File: src/rtl/reg_access_arbiter.sv
// Round-robin arbiter: three requesters share one 4-entry register bank command port.
// Optional macro REG_ARB_LOCK_EN adds per-requester Lock input for exclusive ownership.
module reg_access_arbiter (
    input  logic        clk_i,
    input  logic        rst_i,
    input  logic [2:0]  req_i,
    input  logic [5:0]  req_sel_i,
    input  logic [5:0]  req_fun_sel_i,
    input  logic [47:0] req_data_i,
`ifdef REG_ARB_LOCK_EN
    input  logic [2:0]  lock_i,
`endif
    output logic [2:0]  gnt_o,
    output logic [3:0]  reg_e_o,
    output logic [1:0]  reg_fun_sel_o,
    output logic [15:0] reg_i_o,
    output logic        busy_o,
    output logic        state_o
);

    // Handshake: a requester holds req_i[i] and its fields stable until it
    // samples gnt_o[i] high; req_i[i] still high after gnt_o[i] drops is a new request.
    typedef enum logic {IDLE = 1'b0, ISSUE = 1'b1} state_t;

    state_t      state_q, state_d;
    logic [2:0]  gnt_q, gnt_d;
    logic [3:0]  reg_e_q, reg_e_d;
    logic [1:0]  fun_q, fun_d;
    logic [15:0] data_q, data_d;
    logic [1:0]  last_q, last_d;

    logic [2:0]  elig;
    logic [1:0]  c0, c1, c2;
    logic [1:0]  win;
    logic        has_win;
    logic [1:0]  sel_w;
    logic [1:0]  fun_w;
    logic [15:0] data_w;

`ifdef REG_ARB_LOCK_EN
    logic        owner_vld_q, owner_vld_d;
    logic [1:0]  owner_q, owner_d;
    logic        owner_rel_idle;
`endif

    always_comb begin
        elig = req_i & ~gnt_q;
`ifdef REG_ARB_LOCK_EN
        // Owner dropping its request outside a grant cycle frees the bus at this edge.
        owner_rel_idle = owner_vld_q && !req_i[owner_q] && !gnt_q[owner_q];
        if (owner_vld_q && !owner_rel_idle) begin
            elig = elig & (3'b001 << owner_q);
        end
`endif
        case (last_q)
            2'd0:    begin c0 = 2'd1; c1 = 2'd2; c2 = 2'd0; end
            2'd1:    begin c0 = 2'd2; c1 = 2'd0; c2 = 2'd1; end
            default: begin c0 = 2'd0; c1 = 2'd1; c2 = 2'd2; end
        endcase
        has_win = |elig;
        if (elig[c0])      win = c0;
        else if (elig[c1]) win = c1;
        else               win = c2;
    end

    always_comb begin
        case (win)
            2'd0:    begin sel_w = req_sel_i[1:0]; fun_w = req_fun_sel_i[1:0]; data_w = req_data_i[15:0];  end
            2'd1:    begin sel_w = req_sel_i[3:2]; fun_w = req_fun_sel_i[3:2]; data_w = req_data_i[31:16]; end
            default: begin sel_w = req_sel_i[5:4]; fun_w = req_fun_sel_i[5:4]; data_w = req_data_i[47:32]; end
        endcase
    end

    always_comb begin
        state_d = IDLE;
        gnt_d   = 3'b000;
        reg_e_d = 4'b0000;
        fun_d   = fun_q;
        data_d  = data_q;
        last_d  = last_q;
`ifdef REG_ARB_LOCK_EN
        owner_vld_d = owner_vld_q && !owner_rel_idle;
        owner_d     = owner_q;
`endif
        if (has_win) begin
            state_d = ISSUE;
            gnt_d   = 3'b001 << win;
            reg_e_d = 4'b0001 << sel_w;
            fun_d   = fun_w;
            data_d  = data_w;
            last_d  = win;
`ifdef REG_ARB_LOCK_EN
            if (lock_i[win]) begin
                owner_vld_d = 1'b1;
                owner_d     = win;
            end else if (owner_vld_q && owner_q == win) begin
                owner_vld_d = 1'b0;
            end
`endif
        end
    end

    always_ff @(posedge clk_i or posedge rst_i) begin
        if (rst_i) begin
            state_q <= IDLE;
            gnt_q   <= 3'b000;
            reg_e_q <= 4'b0000;
            fun_q   <= 2'b00;
            data_q  <= 16'h0000;
            last_q  <= 2'd2;
        end else begin
            state_q <= state_d;
            gnt_q   <= gnt_d;
            reg_e_q <= reg_e_d;
            fun_q   <= fun_d;
            data_q  <= data_d;
            last_q  <= last_d;
        end
    end

`ifdef REG_ARB_LOCK_EN
    always_ff @(posedge clk_i or posedge rst_i) begin
        if (rst_i) begin
            owner_vld_q <= 1'b0;
            owner_q     <= 2'd0;
        end else begin
            owner_vld_q <= owner_vld_d;
            owner_q     <= owner_d;
        end
    end
`endif

    assign gnt_o         = gnt_q;
    assign reg_e_o       = reg_e_q;
    assign reg_fun_sel_o = fun_q;
    assign reg_i_o       = data_q;
    assign busy_o        = |reg_e_q;
    assign state_o       = state_q;

endmodule
File: config.mk
export PLATFORM = ihp-sg13g2
export DESIGN_NAME = reg_access_arbiter
export DESIGN_NICKNAME = d
export VERILOG_FILES = /design/src/rtl/reg_access_arbiter.sv
export SDC_FILE = /design/constraint.sdc
export NUM_CORES = 1
export LEC_CHECK = 0
export BUFFER_PORTS_ARGS = -buffer_cell sg13g2_buf_2
export CORE_UTILIZATION = 40
export DETAILED_ROUTE_END_ITERATION = 10
export PLACE_DENSITY = 0.73
export SYNTH_ARGS = -nofsm -noshare
export SYNTH_HDL_FRONTEND = slang
export SYNTH_SLANG_ARGS = --single-unit
File: constraint.sdc
create_clock -name clk_i -period 1.2 [get_ports clk_i]
set_clock_uncertainty 0.05 [all_clocks]
set_input_delay 0.12 -clock clk_i [delete_from_list [all_inputs] [get_ports clk_i]]
set_output_delay 0.12 -clock clk_i [all_outputs]
set_load 0.1 [all_outputs]
==> results.ini, run 1 <==
[critical_path]
cp_max_fo=6
r2r-end=reg_e_o[0]
critical_path_arrival_ns=1.22
r2r_start=gnt_o[1]
cp_cell_sequence=nand2b_2 -> a22oi_1 -> o21ai_1 -> buf_2 -> a221oi_1 -> and3_1
required_ns=1.23
cp-start-kind=register
ff2ff_setup_slack_ns=0.004
critPathSlowestCell=a221oi_1
setup.worst_path.end_class=register
rr_worst_depth=6
criticalPathCategory=register to register
crit_path_max_incr_delay_ns=0.22

[routing]
vias=1525
drtPass1Iterations=4
wl_metal3_um=3330
drtIter0Drc=78
wl_per_cell_um=26.4
wl_metal4_um=59
drc_errors=0
antenna_left=0
drt-metal2-wl_um=3930
wl_um=7330
avgViaCountPerCell=5.49

[finish]
seqCellArea_sq_um=1380
final_cell_area_sq_um=3730
n_antenna_cell=0
utilization_pct=61.6
multiInputGateArea_sq_um=1080
final_nets=342
drive_gt1_share_pct=45.0
fill_cells=347
finalNonFillerCells=278
layout_commonest_cell=buf_2
area_delta_synth_final_pct=43.6
final_cell_mix=buf_2, nand3_1, nand2_1, dfrbpq_1, a22oi_1

[place]
hpwlAfterDp_um=5990
port_buffers=91
dp.cells=257
gp_congestion=0.600
place_area_sq_um=3490

[die]
start_util_pct=42.9
well_tap_count=0
die_area_sq_um=13400
num_rows=20
coreArea_sq_um=6060
die_y_um=116
die_x_um=116
ios=92

[synthesis]
synth_nets=222
yosys_warnings=1
syn_inst=157
yosysTopAreaCell=dfrbpq_1
ys_seq_area_share_pct=52.8
synth_top_cells_by_area=dfrbpq_1, nand3_1, a22oi_1
avgSynthCellArea_sq_um=16.5
ys_ff_latch=28
synth_area_sq_um=2600
synth_cell_types=26
synth_top_area_share_pct=52.8
ys.flop_type=dfrbpq_1

[grt]
antenna_found_initial=0
overflow=0
grt_pass1_wl_um=10600
first_global_vias=1542
grt_max_degree=9
grt_use_total_pct=7.22

[power_and_ir_drop]
power_leakage_uw=0.165
power_density_nw_per_um2=1400
ir_drop_mv=12.8

[clocking]
cts.path.max_buffers=2
cts_root_buf=buf_4
ctsHtreeMaxLevel=2
clkSinkCount=28
numCtsBuffers=5
clk_latency_ns=0.19
tritoncts=built
clk_pin_slew_ns=0.05

[worst_hold_path]
min_path_cells=3
hp-class=primary input to register
hold_end=reg_i_o[15]
hp-start=req_data_i[15]

[sta]
finalCritPeriodShare_pct=99.7
rsz0062_at_grt=yes
totalNegativeSetupSlack_ns=0
finalHoldViolations=0
fmax_mhz=836
relSlewSlack_pct=91.0
finalSetupViolCount=0
drv_fanout=0
worstMarginPinSlew_ns=0.227
finalCriticalPeriod_ns=1.20
drv_slew=0

[run_status]
status=complete, no violations

[flow_run]
cap_violations=0

-- power by group --
| group | switching (uW) | internal (uW) |
|---|---|---|
| logic | 2090 | 743 |
| registers | 150 | 1850 |
| clock network | 192 | 182 |
-- flip-flops by register name (all words and copies together) (netlist names) --
name and count:
gnt_o 3, last_q 2, reg_e_o 4, reg_fun_sel_o 2, reg_i_o 16, state_o 1
-- repair_timing --
action,in CTS,in global routing
hold buffers,0,0
endpoints found under the setup margin,7,20
gates resized for setup,3,11
endpoints found under the hold margin,0,0
pin swaps,1,4
setup buffers,0,13
-- cells by family after synthesis --
logic type	count (synthesis)	synth area share (%)
simple gates	77	26.5
compound gates	33	14.4
flops	28	52.8
buf+inv	18	5.66
mux	1	0.699
-- worst max path at each step --
stage,slack (ns),cells past startpoint,endpoint,startpoint
finish,0.004,6,reg_e_o[0],gnt_o[1]
global route,-0.09,6,reg_e_o[0],gnt_o[1]
CTS,0.02,6,reg_i_o[10],gnt_o[1]
detailed placement,-0.005,6,reg_i_o[1],gnt_o[1]
global placement,0.01,6,reg_i_o[1],gnt_o[1]
floorplan,-0.004,6,reg_e_o[0],gnt_o[1]
-- final cells by class --
type	instances	share of cell area, %
multi-input cells	111	29.0
flip-flops and latches	28	37.0
repair buffers	122	30.1
inverters	9	1.36
clock buffers	8	2.53
-- metrics by stage --
| stage | worst slack (ns) | power [uW] | hold WS (ns) |
|---|---|---|---|
| floorplan | -0.00392 | 4090 | 0.200 |
| global placement | 0.0110 | 4660 | 0.239 |
| detailed placement | -0.00456 | 4700 | 0.244 |
| CTS | 0.0176 | 5080 | 0.0605 |
| global route | -0.0856 | 5420 | 0.0665 |
| finish | 0.00358 | 5210 | 0.0647 |
-- Yosys cell counts, types with 2 or more instances --
cell and instances:
nand2_1 23, nand3_1 38, nand2b_2 2, nor4_1 2, a221oi_1 4, nor2b_1 3, dfrbpq_1 28, buf_4 4
inv_1 9, o21ai_1 2, a21o_1 3, a22oi_1 20, buf_2 2, buf_1 3, a21oi_1 3
-- critical path, delay by kind of cell, from the launching register on --
family | cells | cell delay [ns]
compound gates | 3 | 0.41
simple gates | 2 | 0.31
flops | 1 | 0.20
buf+inv | 1 | 0.12
-- layer usage --
layer	vias up	global-route usage (%)	share of wire [%]
Metal3	22	11.9	45
Metal2	673	17.7	54
Metal5	-	0	0
Metal1	830	-	-
Metal4	0	0	0.81
No activity file was read; power rests on OpenSTA's default activity.
==> run 2, diff against run 1 <==
--- a/config.mk
+++ b/config.mk
@@ -5,10 +5,12 @@
 export SDC_FILE = /design/constraint.sdc
 export NUM_CORES = 1
 export LEC_CHECK = 0
-export BUFFER_PORTS_ARGS = -buffer_cell sg13g2_buf_2
+export BUFFER_PORTS_ARGS = -buffer_cell sg13g2_buf_1
 export CORE_UTILIZATION = 40
 export DETAILED_ROUTE_END_ITERATION = 10
 export PLACE_DENSITY = 0.73
+export REMOVE_ABC_BUFFERS = 1
+export SETUP_SLACK_MARGIN = 0.15
 export SYNTH_ARGS = -nofsm -noshare
 export SYNTH_HDL_FRONTEND = slang
 export SYNTH_SLANG_ARGS = --single-unit
==> run 2 against run 1 <==
Net effect:
- the run now ends with negative setup slack unresolved
- count of clock-buffer cells in the layout decreased by 3
- global-route usage increased by 0.098 points
- critical path depth increased by 1
- sequential power about the same
- die area unchanged
- final area increased by 1.8%
- critical path type unchanged
- largest power group unchanged
==> results.ini, run 2 (synthesized netlist as in run 1, its figures left out) <==
[run_status]
status=complete, but fails checks
violations=negative setup slack

[grt]
grt_use_total_pct=7.31
grt_max_degree=9
use_metal2_pct=16.3
grt_pass1_wl_um=11000
use_metal3_pct=13.1
first_global_vias=1736
gr-usage-metal4_pct=0.175
antenna_found_initial=0
top_usage_layer=Metal2
overflow=0

[power_and_ir_drop]
power_leakage_uw=0.165
ir_drop_mv=18.7
power_density_nw_per_um2=1420
total_power_uw=5380

[clocking]
cts_root_buf=buf_4
cts_hold_buffers=0
ctsHtreeMaxLevel=2
numCtsBuffers=5
tritoncts=built
clk_latency_ns=0.19
cts.path.max_buffers=2
clkSinkCount=28
clk_pin_slew_ns=0.05

[place]
gp_congestion=0.598
dp.cells=261
port_buffers=91
hpwlAfterDp_um=5560

[sta]
fmax_mhz=779
relSlewSlack_pct=82.4
finalCriticalPeriod_ns=1.28
finalHoldViolations=0
rsz0062_at_grt=yes
drv_fanout=0
finalSetupViolCount=3
totalNegativeSetupSlack_ns=-0.138
fin_hold_ws_ns=0.0649
drv_slew=0
worstMarginPinSlew_ns=0.441
finalCritPeriodShare_pct=107
worst_slack_ns=-0.0833

[routing]
antenna_left=0
drtPass1Iterations=4
drc_errors=0
drtIter0Drc=98
avgViaCountPerCell=5.62
wl_per_cell_um=25.3
wl_um=7280
vias=1618

[critical_path]
ff2ff_setup_slack_ns=-0.08
r2r-end=reg_e_o[0]
r2r_start=gnt_o[1]
setup.worst_path.end_class=register
cp-start-kind=register
critPathLaunch=gnt_o[1]
required_ns=1.23
criticalPathCategory=register to register
rr_worst_depth=7
critical_path_arrival_ns=1.31
cp_max_fo=4

[worst_hold_path]
hp-start=req_data_i[18]
hold_end=reg_i_o[2]
hp-class=primary input to register
min_path_cells=3

[die]
well_tap_count=0
num_rows=20
ios=92
start_util_pct=42.9
die_x_um=116
die_area_sq_um=13400
coreArea_sq_um=6060
die_y_um=116

[finish]
final_nets=355
drive_gt1_share_pct=15.3
largest_reg_flops=16
utilization_pct=62.7
n_antenna_cell=0
layout_commonest_cell=buf_1
finalNonFillerCells=288
area_delta_synth_final_pct=46.2
final_cell_mix=buf_1, nand3_1, dfrbpq_1

[flow_run]
cap_violations=0

run 2: cell count changes in the layout (fill, tap and decap cells not counted), moves of 2 or more:
cell / change
buf_8: +8
dfrbpq_2: -2
buf_1: +95
buf_2: -93
dfrbpq_1: +2
run 2: report_power, final:
| part | switching [uW] | internal, uW |
|---|---|---|
| combinational | 2190 | 876 |
| clock | 183 | 154 |
| sequential | 126 | 1840 |
run 2: worst max-delay path, cell delays in order, from the launching register on:
cell      delay (ns)
dfrbpq_1        0.18
buf_1           0.07
nor2b_2         0.09
a21o_1          0.16
nand2_2         0.10
a221oi_1        0.26
buf_1           0.14
and3_1          0.12
run 2: repair_timing:
item,in CTS,in global routing
pin swaps,13,23
setup buffers,12,10
cloned,0,0
resized for setup,21,13
endpoints found under the setup margin,24,25
endpoints found under the hold margin,0,0
run 2: metrics by stage:
step                      instance area, sq um  worst slack [ns]
final                                     3800           -0.0833
after global routing                      3800            -0.159
after CTS                                 3660            0.0832
after detailed placement                  3380           -0.0526
after global placement                    3380          -0.00820
after floorplan                           2500            -0.789
run 2: cell type report:
class	count	area [sq um]
Clock buffer	5	72.6
Fill cell	324	2260
Sequential cell	28	1380
Timing Repair Buffer	135	1180
Multi-Input combinational cell	111	1110
Inverter	9	56.2
run 2: worst max path at each step:
stage | to | depth (start not counted)
6_report | reg_e_o[0] | 7
5_1_grt | reg_e_o[0] | 7
4_1_cts | reg_e_o[3] | 7
3_5_place_dp | reg_i_o[15] | 8
3_3_place_gp | reg_i_o[1] | 8
2_1_floorplan | last_q[0] | 5
run 2: layer usage:
layer | up-vias | wire, um
Metal5 | - | 0
Metal1 | 854 | -
Metal2 | 717 | 3470
Metal4 | 0 | 194
Metal3 | 47 | 3620
==> run 3, diff against run 2 <==
--- a/config.mk
+++ b/config.mk
@@ -6,9 +6,9 @@
 export NUM_CORES = 1
 export LEC_CHECK = 0
 export BUFFER_PORTS_ARGS = -buffer_cell sg13g2_buf_1
-export CORE_UTILIZATION = 40
+export CORE_UTILIZATION = 30
 export DETAILED_ROUTE_END_ITERATION = 10
-export PLACE_DENSITY = 0.73
+export MAX_ROUTING_LAYER = Metal4
 export REMOVE_ABC_BUFFERS = 1
 export SETUP_SLACK_MARGIN = 0.15
 export SYNTH_ARGS = -nofsm -noshare
==> run 3 against run 2 <==
Net effect:
- the flow now finishes without violations
- first-iteration DRC count is 3.1% higher
- sequential power hardly changed
- routed wire length is 7.1% higher
- combinational power hardly changed
- highest routed layer unchanged
- largest power group unchanged
- maximum frequency is 8.6% higher
- critical path depth stayed put
- worst hold slack worse by 0.0041 ns
- via count is 0.37% higher
- global-route usage is 1.6 points higher
- worst setup slack better by 0.10 ns
- total power is 0.45% higher
==> results.ini, run 3 (synthesized netlist as in run 1, its figures left out) <==
[run_status]
status=complete, no violations

[finish]
drive_gt1_share_pct=17.6
fill_cells=533
layout_commonest_cell=buf_1
n_antenna_cell=0
final_cell_mix=buf_1, nand3_1, dfrbpq_1
utilization_pct=46.2
largest_reg_flops=16
final_cell_area_sq_um=3880
area_delta_synth_final_pct=49.3
final_nets=362

[clocking]
cts_hold_buffers=0
tritoncts=built
clk_latency_ns=0.20
clk_pin_slew_ns=0.06
numCtsBuffers=5
cts_root_buf=buf_4
cts.path.max_buffers=2
ctsHtreeMaxLevel=2
clkSinkCount=28

[grt]
grt_max_degree=9
grt_use_total_pct=8.95
antenna_found_initial=0
first_global_vias=1732
grt_pass1_wl_um=11400
overflow=0

[power_and_ir_drop]
power_leakage_uw=0.300
total_power_uw=5400
power_density_nw_per_um2=1390
ir_drop_mv=10.1

[place]
gp_congestion=0.743
hpwlAfterDp_um=5950
place_area_sq_um=3330
port_buffers=91

[routing]
drc_errors=0
wl_um=7800
antenna_left=0
wl_metal4_um=148
avgViaCountPerCell=5.51
drtIter0Drc=101
drtPass1Iterations=4
wl_per_cell_um=26.4
vias=1624
wl_metal3_um=3570
drt-metal2-wl_um=4080

[die]
die_y_um=128
well_tap_count=0
ios=92
die_area_sq_um=16400
coreArea_sq_um=8400
start_util_pct=30.9
die_x_um=128
num_rows=24

[worst_hold_path]
hp-start=req_data_i[14]
hp-class=primary input to register

[sta]
finalSetupViolCount=0
relSlewSlack_pct=82.3
worstMarginPinSlew_ns=0.444
fmax_mhz=846
finalHoldViolations=0
drv_slew=0
rsz0062_at_grt=yes
finalCritPeriodShare_pct=98.5
drv_fanout=0
finalCriticalPeriod_ns=1.18

[flow_run]
cap_violations=0

[critical_path]
critPathLaunch=gnt_o[1]
setup.worst_path.end_class=register
cp_max_fo=4
r2r_start=gnt_o[1]
required_ns=1.22
cp-start-kind=register
critical_path_arrival_ns=1.21
criticalPathCategory=register to register

run 3: cell count changes in the layout (fill, tap and decap cells not counted), moves of 2 or more:
cell      before  now
nand2_2        1    4
buf_1        112  116
nand2_1       22   19
dfrbpq_1      25   23
dfrbpq_2       3    5
buf_2         11   13
run 3: power breakdown:
| part | internal [uW] | switching (uW) | total [uW] |
|---|---|---|---|
| Clock | 154 | 196 | 350 |
| Combinational | 875 | 2180 | 3060 |
| Sequential | 1850 | 144 | 1990 |
run 3: stage by stage:
step	std cells	TNS, ns	hold slack, ns	setup WS [ns]
after detailed placement	257	0	0.244	0.0184
after global placement	257	-0.00609	0.240	-0.00609
final	295	0	0.0608	0.0180
after CTS	284	0	0.0520	0.0581
after floorplan	148	-19.11	0.200	-0.789
after global routing	295	-0.746	0.0488	-0.0571
run 3: final timing paths:
path,end,slack (ns),cells past startpoint
worst max-delay path,reg_e_o[3],0.02,7
worst min-delay path,reg_i_o[14],0.06,3
worst max register to register,reg_e_o[3],0.02,7
worst min register to register,reg_fun_sel_o[1],0.26,2
max in group asynchronous,reg_fun_sel_o[0],0.57,3
min in group asynchronous,reg_e_o[2],0.23,2
run 3: routing by layer:
layer / GRT usage (%) / vias to the layer above / part of all wire, %
Metal1: - / 875 / -
Metal2: 15.9 / 719 / 52
Metal3: 10.5 / 30 / 46
Metal4: 0 / 0 / 1.9
Metal5: - / - / 0
run 3: layout make-up:
cell class | count | area, sq um | area share, %
Inverter | 9 | 54.4 | 1.40
Sequential cell | 28 | 1380 | 35.6
Multi-Input combinational cell | 111 | 1130 | 29.2
Timing Repair Buffer | 142 | 1240 | 31.9
Clock buffer | 5 | 72.6 | 1.87
run 3: critical path, cell delays in order (launching register included):
cell and delay (ns):
dfrbpq_2 0.20, nand2b_2 0.13, a22oi_1 0.11, o21ai_1 0.10
buf_2 0.12, a221oi_1 0.19, buf_2 0.13, nor3_1 0.03
run 3: what timing repair did:
action                                  4_1_cts  5_1_grt
setup buffers                                22       11
endpoints found under the setup margin       24       24
gates resized for setup                      28       17
endpoints found under the hold margin         0        0
pin swaps                                    28       36
